<file path="src/rtl/stuck_fault_bist_pkg.sv">
// Shared constants for the stuck-at BIST controller: FSM state codes, run modes
// and the fault-index decoding helpers.
package fault_bist_pkg;

    localparam logic [1:0] ST_IDLE = 2'd0;
    localparam logic [1:0] ST_LOAD = 2'd1;
    localparam logic [1:0] ST_RUN  = 2'd2;
    localparam logic [1:0] ST_DONE = 2'd3;

    typedef enum logic {
        MODE_SINGLE = 1'b0,
        MODE_SWEEP  = 1'b1
    } mode_e;

    // Fault index f encodes (site, stuck value) as f = 2*site + value.
    function automatic int unsigned fault_site(input int unsigned f);
        return f >> 1;
    endfunction

    function automatic logic fault_val(input int unsigned f);
        return f[0];
    endfunction

endpackage

</file>
<file path="src/rtl/stuck_fault_bist_if.sv">
// Host-side register bundle of the BIST controller: run request, single-fault
// configuration and result readback.
interface bist_host_if #(
    parameter int N_IN    = 6,
    parameter int N_SITES = 4
);
    logic                   start;
    logic                   mode;
    logic [N_SITES-1:0]     fault_en_i;
    logic [N_SITES-1:0]     fault_val_i;
    logic                   busy;
    logic                   done;
    logic                   detected;
    logic [N_IN-1:0]        first_vec;
    logic [N_IN:0]          miss_cnt;
    logic [2*N_SITES-1:0]   coverage;

    modport master (
        output start, mode, fault_en_i, fault_val_i,
        input  busy, done, detected, first_vec, miss_cnt, coverage
    );

    modport slave (
        input  start, mode, fault_en_i, fault_val_i,
        output busy, done, detected, first_vec, miss_cnt, coverage
    );
endinterface

</file>
<file path="src/rtl/stuck_fault_bist_vec_gen.sv">
// Exhaustive test-vector counter; last_o flags the all-ones vector so the
// controller can end a fault without the counter ever wrapping.
module bist_vec_gen #(
    parameter int N = 6
) (
    input  logic         clk,
    input  logic         rst_n,
    input  logic         clr_i,
    input  logic         en_i,
    output logic [N-1:0] vec_o,
    output logic         last_o
);
    logic [N-1:0] cnt_q;

    always_ff @(posedge clk or negedge rst_n) begin
        if (!rst_n) begin
            cnt_q <= '0;
        end else if (clr_i) begin
            cnt_q <= '0;
        end else if (en_i) begin
            cnt_q <= cnt_q + N'(1);
        end
    end

    assign vec_o  = cnt_q;
    assign last_o = &cnt_q;
endmodule

</file>
<file path="src/rtl/stuck_fault_bist.sv">
// Stuck-at fault BIST controller: sweeps all CUT input vectors, compares golden
// and fault-forced CUT outputs, and reports single-fault or sweep coverage.
module stuck_fault_bist
    import fault_bist_pkg::*;
#(
    parameter int N_IN    = 6,
    parameter int N_SITES = 4
) (
    input  logic               clk,
    input  logic               rst_n,
    bist_host_if.slave         host,
    input  logic               y_golden,
    input  logic               y_faulty,
    output logic [N_IN-1:0]    vec_o,
    output logic [N_SITES-1:0] force_en_o,
    output logic [N_SITES-1:0] force_val_o
);
    localparam int N_FAULTS = 2 * N_SITES;
    localparam int FW       = $clog2(N_FAULTS);
    localparam logic [FW-1:0] LAST_FAULT = FW'(N_FAULTS - 1);

    logic [1:0]            state_q,     state_d;
    mode_e                 mode_q,      mode_d;
    logic [FW-1:0]         fault_q,     fault_d;
    logic [N_SITES-1:0]    en_q,        en_d;
    logic [N_SITES-1:0]    val_q,       val_d;
    logic                  detected_q,  detected_d;
    logic [N_IN-1:0]       first_vec_q, first_vec_d;
    logic [N_IN:0]         miss_cnt_q,  miss_cnt_d;
    logic [N_FAULTS-1:0]   coverage_q,  coverage_d;

    logic [N_IN-1:0]    vec;
    logic               last_vec;
    logic               mismatch;
    logic               end_fault;
    logic [N_SITES-1:0] sweep_en;
    logic [N_SITES-1:0] sweep_val;
    logic [N_SITES-1:0] load_en;
    logic [N_SITES-1:0] load_val;

    bist_vec_gen #(.N(N_IN)) u_vec_gen (
        .clk    (clk),
        .rst_n  (rst_n),
        .clr_i  (state_q != ST_RUN),
        .en_i   ((state_q == ST_RUN) && !end_fault),
        .vec_o  (vec),
        .last_o (last_vec)
    );

    // Sweep mode forces exactly one site, stuck at the low bit of the fault index.
    for (genvar gi = 0; gi < N_SITES; gi++) begin : g_sweep
        assign sweep_en[gi]  = (fault_site(32'(fault_q)) == gi);
        assign sweep_val[gi] = fault_val(32'(fault_q));
    end

    assign load_en   = (mode_q == MODE_SWEEP) ? sweep_en  : host.fault_en_i;
    assign load_val  = (mode_q == MODE_SWEEP) ? sweep_val : host.fault_val_i;
    assign mismatch  = y_golden ^ y_faulty;
    assign end_fault = last_vec || ((mode_q == MODE_SWEEP) && mismatch);

    always_comb begin
        state_d     = state_q;
        mode_d      = mode_q;
        fault_d     = fault_q;
        en_d        = en_q;
        val_d       = val_q;
        detected_d  = detected_q;
        first_vec_d = first_vec_q;
        miss_cnt_d  = miss_cnt_q;
        coverage_d  = coverage_q;
        case (state_q)
            ST_IDLE: begin
                if (host.start) begin
                    state_d     = ST_LOAD;
                    mode_d      = mode_e'(host.mode);
                    fault_d     = '0;
                    detected_d  = 1'b0;
                    first_vec_d = '0;
                    miss_cnt_d  = '0;
                    coverage_d  = '0;
                end
            end
            ST_LOAD: begin
                en_d    = load_en;
                val_d   = load_val;
                state_d = ST_RUN;
            end
            ST_RUN: begin
                if (mismatch) begin
                    if (mode_q == MODE_SINGLE) begin
                        miss_cnt_d = miss_cnt_q + (N_IN+1)'(1);
                        if (!detected_q) begin
                            detected_d  = 1'b1;
                            first_vec_d = vec;
                        end
                    end else begin
                        coverage_d[fault_q] = 1'b1;
                    end
                end
                if (end_fault) begin
                    if ((mode_q == MODE_SINGLE) || (fault_q == LAST_FAULT)) begin
                        state_d = ST_DONE;
                    end else begin
                        fault_d = fault_q + FW'(1);
                        state_d = ST_LOAD;
                    end
                end
            end
            default: state_d = ST_IDLE;
        endcase
    end

    always_ff @(posedge clk or negedge rst_n) begin
        if (!rst_n) begin
            state_q     <= ST_IDLE;
            mode_q      <= MODE_SINGLE;
            fault_q     <= '0;
            en_q        <= '0;
            val_q       <= '0;
            detected_q  <= 1'b0;
            first_vec_q <= '0;
            miss_cnt_q  <= '0;
            coverage_q  <= '0;
        end else begin
            state_q     <= state_d;
            mode_q      <= mode_d;
            fault_q     <= fault_d;
            en_q        <= en_d;
            val_q       <= val_d;
            detected_q  <= detected_d;
            first_vec_q <= first_vec_d;
            miss_cnt_q  <= miss_cnt_d;
            coverage_q  <= coverage_d;
        end
    end

    // Forcing is decoded from state so reset releases it without waiting for a clock.
    always_comb begin
        force_en_o  = '0;
        force_val_o = '0;
        if (state_q == ST_LOAD) begin
            force_en_o  = load_en;
            force_val_o = load_val;
        end else if (state_q == ST_RUN) begin
            force_en_o  = en_q;
            force_val_o = val_q;
        end
    end

    assign vec_o          = vec;
    assign host.busy      = (state_q != ST_IDLE);
    assign host.done      = (state_q == ST_DONE);
    assign host.detected  = detected_q;
    assign host.first_vec = first_vec_q;
    assign host.miss_cnt  = miss_cnt_q;
    assign host.coverage  = coverage_q;
endmodule
</file>
<file path="src/flat_wrapper.sv">
// flat-port wrapper written by rule: the top's interface ports become plain ports
module stuck_fault_bist_flat import fault_bist_pkg::*;
#(
    parameter int N_IN    = 6,
    parameter int N_SITES = 4
)
  (clk, rst_n, y_golden, y_faulty, vec_o, force_en_o, force_val_o, host_start, host_mode, host_fault_en_i, host_fault_val_i, host_busy, host_done, host_detected, host_first_vec, host_miss_cnt, host_coverage);
  bist_host_if #(.N_IN(N_IN), .N_SITES(N_SITES)) host_i ();
  input  logic clk;
  input  logic rst_n;
  input  logic y_golden;
  input  logic y_faulty;
  output logic [N_IN-1:0] vec_o;
  output logic [N_SITES-1:0] force_en_o;
  output logic [N_SITES-1:0] force_val_o;
  input wire logic [$bits(host_i.start)-1:0] host_start;
  input wire logic [$bits(host_i.mode)-1:0] host_mode;
  input wire logic [$bits(host_i.fault_en_i)-1:0] host_fault_en_i;
  input wire logic [$bits(host_i.fault_val_i)-1:0] host_fault_val_i;
  output wire logic [$bits(host_i.busy)-1:0] host_busy;
  output wire logic [$bits(host_i.done)-1:0] host_done;
  output wire logic [$bits(host_i.detected)-1:0] host_detected;
  output wire logic [$bits(host_i.first_vec)-1:0] host_first_vec;
  output wire logic [$bits(host_i.miss_cnt)-1:0] host_miss_cnt;
  output wire logic [$bits(host_i.coverage)-1:0] host_coverage;
  assign host_i.start = host_start;
  assign host_i.mode = host_mode;
  assign host_i.fault_en_i = host_fault_en_i;
  assign host_i.fault_val_i = host_fault_val_i;
  assign host_busy = host_i.busy;
  assign host_done = host_i.done;
  assign host_detected = host_i.detected;
  assign host_first_vec = host_i.first_vec;
  assign host_miss_cnt = host_i.miss_cnt;
  assign host_coverage = host_i.coverage;
  stuck_fault_bist #(.N_IN(N_IN), .N_SITES(N_SITES)) u_core (.clk(clk), .rst_n(rst_n), .host(host_i), .y_golden(y_golden), .y_faulty(y_faulty), .vec_o(vec_o), .force_en_o(force_en_o), .force_val_o(force_val_o));
endmodule
</file>
<file path="config.mk">
export PLATFORM = ihp-sg13g2
export DESIGN_NAME = stuck_fault_bist_flat
export DESIGN_NICKNAME = d
export VERILOG_FILES = /design/src/rtl/stuck_fault_bist_pkg.sv /design/src/rtl/stuck_fault_bist_if.sv /design/src/rtl/stuck_fault_bist_vec_gen.sv /design/src/rtl/stuck_fault_bist.sv /design/src/flat_wrapper.sv
export SDC_FILE = /design/constraint.sdc
export NUM_CORES = 1
export LEC_CHECK = 0
export ABC_AREA = 0
export BUFFER_PORTS_ARGS = -buffer_cell sg13g2_buf_1
export CORE_AREA = 20 20 111 123
export DETAILED_ROUTE_END_ITERATION = 10
export DIE_AREA = 0 0 131 143
export PLACE_DENSITY = 0.66
export SETUP_SLACK_MARGIN = 0.02
export SYNTH_ARGS = -nofsm -noshare
export SYNTH_HDL_FRONTEND = slang
export SYNTH_SLANG_ARGS = --single-unit
</file>
<file path="constraint.sdc">
create_clock -name clk -period 1.6 [get_ports clk]
set_input_delay 0.32 -clock clk [delete_from_list [all_inputs] [get_ports clk]]
set_output_delay 0.32 -clock clk [all_outputs]
set_load 0.01 [all_outputs]
</file>
==> results of run 1 <==
-- sequential cells by signal (all words and copies together) (netlist names) --
name                    cells
u_core.val_q                4
u_core.fault_q              3
u_core.en_q                 4
u_core.host.detected        1
u_core.mode_q               1
u_core.host.coverage        8
u_core.state_q              2
u_core.host.first_vec       6
u_core.host.miss_cnt        7
u_core.u_vec_gen.vec_o      6
-- what timing repair did --
| action | 4_1_cts | 5_1_grt |
|---|---|---|
| setup buffers | 0 | 2 |
| resized for setup | 1 | 1 |
| setup endpoints to repair | 4 | 8 |
-- tightest hold or removal path, cell delays in order (launching register included) --
cell and delay (ns):
dfrbpq_1 0.18, a21oi_1 0.04, nor2_1 0.03
-- per-stage QoR --
| step | total power [mW] | instance area (sq um) |
|---|---|---|
| after detailed placement | 2.72 | 4240 |
| after CTS | 3.18 | 4410 |
| final | 3.17 | 4430 |
| after global routing | 3.34 | 4430 |
| after global placement | 2.71 | 4240 |
| after floorplan | 2.43 | 3800 |
-- synthesized netlist by cell type, drive strengths merged --
library cell | number | area share, %
a21o | 21 | 7.0
xor2 | 3 | 1.1
nor2b | 10 | 2.4
mux2 | 11 | 5.4
nor3 | 5 | 1.4
xnor2 | 2 | 0.76
nand2b | 6 | 1.6
nand2 | 11 | 2.1
buf | 11 | 2.4
nor2 | 20 | 3.8
inv | 4 | 0.57
nand4 | 1 | 0.29
or3 | 3 | 1.0
dfrbpq | 42 | 54
and4 | 3 | 1.1
nor4 | 1 | 0.29
and3 | 2 | 0.67
a21oi | 20 | 4.8
o21ai | 9 | 2.2
nand3 | 16 | 3.8
and2 | 9 | 2.2
nand3b | 1 | 0.33
a22oi | 2 | 0.57
-- cell families after synthesis --
kind of cell / share of synthesized area (%)
AOI/OAI and AO/OA: 14.5
muxes: 5.35
xor gates and xnor gates: 1.91
buffers and inverters: 3.01
and+or+nand+nor: 21.0
DFF: 54.2
-- path summary, 6_finish.rpt --
kind / from / endpoint / slack (ns) / cells after the start
max: u_core.state_q[1] / force_val_o[0] / 0.11 / 5
min: u_core.host.coverage[6] / u_core.host.coverage[6] / 0.28 / 2
max reg2reg: u_core.state_q[0] / u_core.host.first_vec[4] / 0.37 / 5
min reg2reg: u_core.host.coverage[6] / u_core.host.coverage[6] / 0.28 / 2
max in group asynchronous: rst_n / u_core.host.coverage[5] / 0.78 / 3
min in group asynchronous: rst_n / u_core.val_q[1] / 0.41 / 1
-- layout make-up --
type                            count  area share (%)
Multi-Input combinational cell    156            36.9
Inverter                            4           0.492
Timing Repair Buffer               75            12.4
Clock buffer                        9            2.95
Sequential cell                    42            46.5
Clock inverter                      6           0.738
-- metal layers --
layer,GRT usage (%),vias to the layer above
Metal2,13.8,774
Metal3,8.51,29
Metal1,-,930
Metal4,0,0
Metal5,0,-
-- power breakdown --
part           switching, mW  internal, mW
Clock                  0.241         0.218
Sequential             0.115          1.72
Combinational          0.476         0.394
==> metrics.yaml, run 1 <==
layout:
  syn_to_final_growth_pct: 16.6
  fin_util_pct: 49.6
  regArea_sq_mm: 0.00206
  multi_input_area_sq_mm: 0.00163
  nFillCells: 533
  finalNonFillerCells: 292
  final_common_cell: "buf_1"
  drive_gt1_share_pct: 6.16
  diodes: 0
  final_cell_mix: "72 x buf_1, 42 x dfrbpq_1, 21 x a21o_1"
  fin_nets: 302
route:
  wl_metal3_um: 3330
  wl_metal4_um: 126
  ant_nets: 0
  drtPass1Iterations: 4
  avgViaCountPerCell: 5.93
  num_vias: 1733
  wirelength_um: 7210
  metal2_length_um: 3760
  drc: 0
  dr.first_iter.drc_count: 71
  post_drt_wl_per_cell_um: 24.7
  top_layer: "Metal4"
grt:
  grt_max_degree: 9
  antenna_found_initial: 0
  grt_pass1_wl_um: 11100
  grt_pass1_vias: 1712
  track_usage_pct: 5.39
  grt-ovfl-total: 0
job:
  cap_violations: 0
synthesis:
  ys_types: 28
  postSynthCellCount: 213
  synth_nets: 227
  ys_ff_latch: 42
  syn-cell-area_sq_mm: 0.00380
  syn_area_per_cell_sq_um: 17.8
  synth-seq-area-share_pct: 54.2
  yosys_warnings: 1
floorplan:
  row_count: 26
  ioPinCount: 52
  coreArea_sq_mm: 0.00892
  initial_core_util_pct: 42.6
  n_tap_cell: 0
  fp.dieH_um: 143
  dieArea_sq_mm: 0.0187
  dieWidth_um: 131
cts:
  ctsHoldBuffers: 0
  cts_buffer_depth: 2
  root_buffer: "buf_4"
  cts_buffers: 9
  h-tree-depth: 3
  cts.sinks: 42
  clock_latency_ns: 0.23
  tritoncts: "built"
  clk_pin_slew_ns: 0.05
setup_path:
  cp_slowest_stage_delay_ns: 0.23
  crit_slowest_cell: "dfrbpq_1"
  cp.arrival_ns: 1.17
  cp_top_family: "buffers and inverters"
  startpoint_type: "flip-flop"
  required_ns: 1.28
  crit_buf_inv: 2
  path_class: "reg2out"
  critical_path.endpoint_type: "output pin"
  crit_chain: "nand2b_2, buf_1, a21oi_1, a21o_1, buf_1"
  crit_path_frequent_cell: "buf_1"
  worstPathMaxFanout: 8
sta:
  fin_ws_ns: 0.112
  finalSetupViolations: 0
  rsz0062_at_grt: "yes"
  hold_slack_ns: 0.284
  period_share_pct: 93.0
  slew_violations: 0
  max_freq_mhz: 672
  slew_headroom_pct: 87.5
  drv_fanout: 0
  tns_ns: 0
  fin_worst_skew_ns: 0.00693
  finalHoldViolCount: 0
  fin_crit_ns: 1.49
  worst_pin_slew_ns: 0.314
placed_design:
  dp_slack_ns: 0.229
  hpwl_um: 5630
  numPortBuffers: 51
  numPlacedInstances: 275
  gp_congestion: 0.523
hold_path:
  hold_class: "reg2reg"
pwr:
  vdd_drop_max_v: 0.0111
  leakage_nw: 296
  power_density_mw_per_mm2: 716
outcome:
  status: "completed"
Note: power is estimated with default switching activity, not from simulation.
==> run 2, diff against run 1 <==
- MAX_ROUTING_LAYER: default -> Metal4
==> run 2 against run 1 <==
  * Worst setup slack improved by 0.0035 ns
  * Critical path depth unchanged
  * Core utilization unchanged
  * Clock skew rose by 0.0014 ns
  * Register-to-register slack barely moved
  * Critical endpoint unchanged
  * Largest power group unchanged
==> metrics.yaml, run 2 (synthesized netlist as in run 1, its figures left out) <==
sta:
  hold_slack_ns: 0.284
  period_share_pct: 92.8
  finalSetupViolations: 0
  fin_ws_ns: 0.116
  worst_pin_slew_ns: 0.316
  finalHoldViolCount: 0
  drv_fanout: 0
  slew_violations: 0
  fin_worst_skew_ns: 0.00831
  fin_crit_ns: 1.48
  max_freq_mhz: 674
  tns_ns: 0
  slew_headroom_pct: 87.4
  rsz0062_at_grt: "yes"
route:
  wl_metal4_um: 118
  avgViaCountPerCell: 5.93
  wl_metal3_um: 3330
  ant_nets: 0
  drc: 0
  metal2_length_um: 3750
  wirelength_um: 7200
  dr.first_iter.drc_count: 66
  num_vias: 1731
  drtPass1Iterations: 4
  post_drt_wl_per_cell_um: 24.6
grt:
  antenna_found_initial: 0
  grt-ovfl-total: 0
  grt_pass1_wl_um: 11100
  grt_pass1_vias: 1732
  grt_max_degree: 9
  track_usage_pct: 7.55
outcome:
  status: "completed"
floorplan:
  n_tap_cell: 0
  initial_core_util_pct: 42.6
  dieArea_sq_mm: 0.0187
  row_count: 26
  dieWidth_um: 131
  coreArea_sq_mm: 0.00892
  ioPinCount: 52
  fp.dieH_um: 143
layout:
  largest_reg_flops: 8
  drive_gt1_share_pct: 6.16
  syn_to_final_growth_pct: 16.6
  fin_nets: 302
  final_common_cell: "buf_1"
  fin_area_sq_mm: 0.00443
  diodes: 0
  fin_util_pct: 49.6
  finalNonFillerCells: 292
  final_cell_mix: "72 x buf_1, 42 x dfrbpq_1, 21 x a21o_1"
cts:
  cts_buffer_depth: 2
  root_buffer: "buf_4"
  clk_pin_slew_ns: 0.05
  h-tree-depth: 3
  cts.sinks: 42
  cts_buffers: 9
  clock_latency_ns: 0.23
  tritoncts: "built"
placed_design:
  dp_slack_ns: 0.229
  gp_congestion: 0.648
  numPlacedInstances: 275
  numPortBuffers: 51
  hpwl_um: 5630
  place_area_sq_mm: 0.00424
setup_path:
  required_ns: 1.28
  worstPathMaxFanout: 8
  r2r_cells: 5
  rrSetupSlack_ns: 0.37
  cp.arrival_ns: 1.16
  path_class: "reg2out"
  critical_path.endpoint_type: "output pin"
  startpoint_type: "flip-flop"
pwr:
  power_density_mw_per_mm2: 716
  leakage_nw: 296
  vdd_drop_max_v: 0.0111
  power_mw: 3.17
job:
  cap_violations: 0
hold_path:
  hold_class: "reg2reg"
  hold_depth: 2
[run 2: cell counts in the layout (fill, tap and decap cells not counted)]
Identical to the previous run, type by type.
[run 2: repair_timing]
item                       in CTS  in global routing
setup buffers                   0                  2
pin swaps                       0                  0
hold buffers                    0                  0
setup endpoints to repair       4                  8
gates resized for setup         1                  1
[run 2: final cells by class]
cell class / count / area (sq um)
clock buffer: 9 / 131
inverter: 4 / 21.8
sequential: 42 / 2060
fill: 533 / 4490
clock inverter: 6 / 32.7
multi-input combinational: 156 / 1630
timing repair buffer: 75 / 550
[run 2: layer usage]
layer / global-route usage, % / share of wire (%)
Metal2: 13.7 / 52
Metal3: 8.57 / 46
Metal4: 0 / 1.6
Metal5: - / 0
[run 2: path summary, 6_finish.rpt]
| kind | to | from |
|---|---|---|
| min | u_core.host.coverage[6] | u_core.host.coverage[6] |
| max reg2reg | u_core.host.first_vec[4] | u_core.state_q[0] |
| min in group asynchronous | u_core.val_q[1] | rst_n |
| max | force_val_o[0] | u_core.state_q[1] |
| max in group asynchronous | u_core.host.coverage[1] | rst_n |
| min reg2reg | u_core.host.coverage[6] | u_core.host.coverage[6] |
[run 2: report_power, final]
| part | internal [mW] | switching [mW] |
|---|---|---|
| combinational | 0.394 | 0.475 |
| clock | 0.218 | 0.241 |
| sequential | 1.72 | 0.117 |
| total | 2.33 | 0.833 |
[run 2: critical path: stages (launching register included)]
cell	delay, ns
dfrbpq_1	0.23
nand2b_2	0.21
buf_1	0.18
a21oi_1	0.12
a21o_1	0.10
buf_1	0.09
==> run 3, diff against run 2 <==
- ABC_AREA: 0 -> 1
- CORE_AREA: 20 20 111 123 -> 20 20 106 117
- DIE_AREA: 0 0 131 143 -> 0 0 126 137
- PLACE_DENSITY: 0.66 -> 0.74
==> run 3 against run 2 <==
  * Critical path depth grew 1
  * Die area decreased by 7.9%
  * First-iteration DRC count is 44% higher
  * Critical path type unchanged
  * Core utilization is 8.3 points higher
  * Via count rose by 5.8%
  * Clock power up 1%
  * Sequential share of layout area shrank 0.64 points
  * Global-route usage rose by 0.48 points
  * Combinational power up 8.9%
  * Power grew 4.3%
  * Worst setup slack better by 0.066 ns
==> metrics.yaml, run 3 <==
outcome:
  status: "completed"
layout:
  syn_to_final_growth_pct: 14.2
  largest_reg_flops: 8
  fin_nets: 352
  final_common_cell: "buf_1"
  finalNonFillerCells: 342
  drive_gt1_share_pct: 7.02
  final_cell_mix: "65 x buf_1, 52 x nand2_1, 42 x inv_1, 42 x dfrbpq_1, 28 x nor2_1"
  nFillCells: 462
  fin_util_pct: 57.9
  diodes: 0
cts:
  cts_buffers: 9
  tritoncts: "built"
  root_buffer: "buf_4"
  ctsHoldBuffers: 0
  cts_setup_buffers: 0
  cts_buffer_depth: 2
  cts.sinks: 42
  h-tree-depth: 3
  clock_latency_ns: 0.22
  clk_pin_slew_ns: 0.04
sta:
  drv_fanout: 0
  fin_worst_skew_ns: 0.00477
  slew_violations: 0
  slew_headroom_pct: 91.6
  finalSetupViolations: 0
  tns_ns: 0
  worst_pin_slew_ns: 0.211
  rsz0062_at_grt: "no"
  period_share_pct: 88.7
  finalHoldViolCount: 0
  hold_slack_ns: 0.278
  max_freq_mhz: 705
  fin_crit_ns: 1.42
synthesis:
  synth_nets: 281
  netlist.area_leader.share_pct: 52.4
  synth-seq-area-share_pct: 52.4
  ys_top_cells_by_area: "dfrbpq_1 52%, nand2_1 9.6%, o21ai_1 6.2%, inv_1 5.3%, nor2_1 5.2%"
  yosys_warnings: 1
  ys_ff_latch: 42
  syn_area_per_cell_sq_um: 14.7
  synth.top_cells.by_count: "52 x nand2_1, 42 x dfrbpq_1, 38 x inv_1"
  postSynthCellCount: 267
  ys.flop_type: "dfrbpq_1"
  synth_most_common_cell: "nand2_1"
  ys_types: 25
  syn-cell-area_sq_mm: 0.00393
  yosys.area.top_type: "dfrbpq_1"
route:
  drc: 0
  drtPass1Iterations: 4
  ant_nets: 0
  post_drt_wl_per_cell_um: 20.6
  dr.first_iter.drc_count: 95
  wirelength_um: 7050
  avgViaCountPerCell: 5.36
  num_vias: 1832
grt:
  track_usage_pct: 8.03
  antenna_found_initial: 0
  grt-ovfl-total: 0
  grt_pass1_wl_um: 11400
  grt_max_degree: 9
  grt_pass1_vias: 1891
setup_path:
  crit_chain: "inv_2, buf_1, a21oi_1, o21ai_1, o21ai_1, buf_1"
  worstPathMaxFanout: 8
  startpoint_type: "flip-flop"
  cp_slowest_stage_delay_ns: 0.26
  crit_buf_inv: 3
  cp_top_family: "buffers and inverters"
  crit_slowest_cell: "dfrbpq_1"
  path_class: "reg2out"
  cp.arrival_ns: 1.10
  critical_path.endpoint_type: "output pin"
  required_ns: 1.28
placed_design:
  numPlacedInstances: 327
  gp_congestion: 0.603
  hpwl_um: 5610
  numPortBuffers: 51
pwr:
  leakage_nw: 215
  power_mw: 3.30
  power_density_mw_per_mm2: 736
  vdd_drop_max_v: 0.00532
floorplan:
  initial_core_util_pct: 50.7
  n_tap_cell: 0
  dieWidth_um: 126
  coreArea_sq_mm: 0.00775
  ioPinCount: 52
  fp.dieH_um: 137
  row_count: 24
  dieArea_sq_mm: 0.0173
job:
  cap_violations: 0
hold_path:
  hold_class: "in2reg"
[run 3: path summary, 6_finish.rpt]
| check | slack, ns | cells after the start | from | to |
|---|---|---|---|---|
| worst max-delay path | 0.18 | 6 | u_core.mode_q | force_en_o[2] |
| max in group asynchronous | 0.86 | 3 | rst_n | u_core.u_vec_gen.vec_o[5] |
| min in group asynchronous | 0.37 | 1 | rst_n | u_core.host.coverage[4] |
| worst min register to register | 0.28 | 2 | u_core.host.coverage[0] | u_core.host.coverage[0] |
| worst max register to register | 0.41 | 8 | u_core.state_q[0] | u_core.host.first_vec[2] |
| worst min-delay path | 0.28 | 3 | host_mode | u_core.mode_q |
[run 3: cell type report]
type	count	area [sq um]	share of cell area, %
sequential	42	2060	45.9
multi-input combinational	177	1540	34.3
timing repair buffer	69	508	11.3
inverter	39	218	4.85
clock buffer	9	131	2.91
clock inverter	6	32.7	0.728
[run 3: stage by stage]
stage / cell area [sq um] / setup slack, ns
after global placement: 4320 / 0.281
after CTS: 4480 / 0.0550
after global routing: 4490 / 0.0324
final: 4490 / 0.182
after floorplan: 3930 / 0.554
after detailed placement: 4320 / 0.212
[run 3: cells by family (layout without fill, tap and decap cells)]
group | count (synthesis) | in the layout | synth area share (%)
buffers and inverters | 48 | 123 | 8.41
and+or+nand+nor | 124 | 124 | 26.0
AOI/OAI and AO/OA | 50 | 50 | 12.1
xor gates and xnor gates | 3 | 3 | 1.11
DFF | 42 | 42 | 52.4
[run 3: metal layers]
layer	wire length (um)	global-route usage (%)	part of all wire [%]	vias up
Metal1	-	-	-	1035
Metal2	4110	15.5	58	781
Metal3	2860	8.46	41	16
Metal4	69	0	0.98	0
Metal5	0	-	0	-
[run 3: where the power goes]
part           switching (mW)  internal, mW  total, mW
clock                   0.248         0.218      0.466
sequential             0.0988          1.79       1.89
combinational           0.633         0.313      0.946
[run 3: tightest hold or removal path, stage by stage]
cell and delay, ns:
buf_1 0.07, nand2_1 0.04, o21ai_1 0.04
[run 3: repair_timing]
| item | CTS | global route |
|---|---|---|
| setup endpoints to repair | 0 | 8 |
| hold endpoints to repair | 0 | 0 |
| gates resized for setup | 0 | 3 |
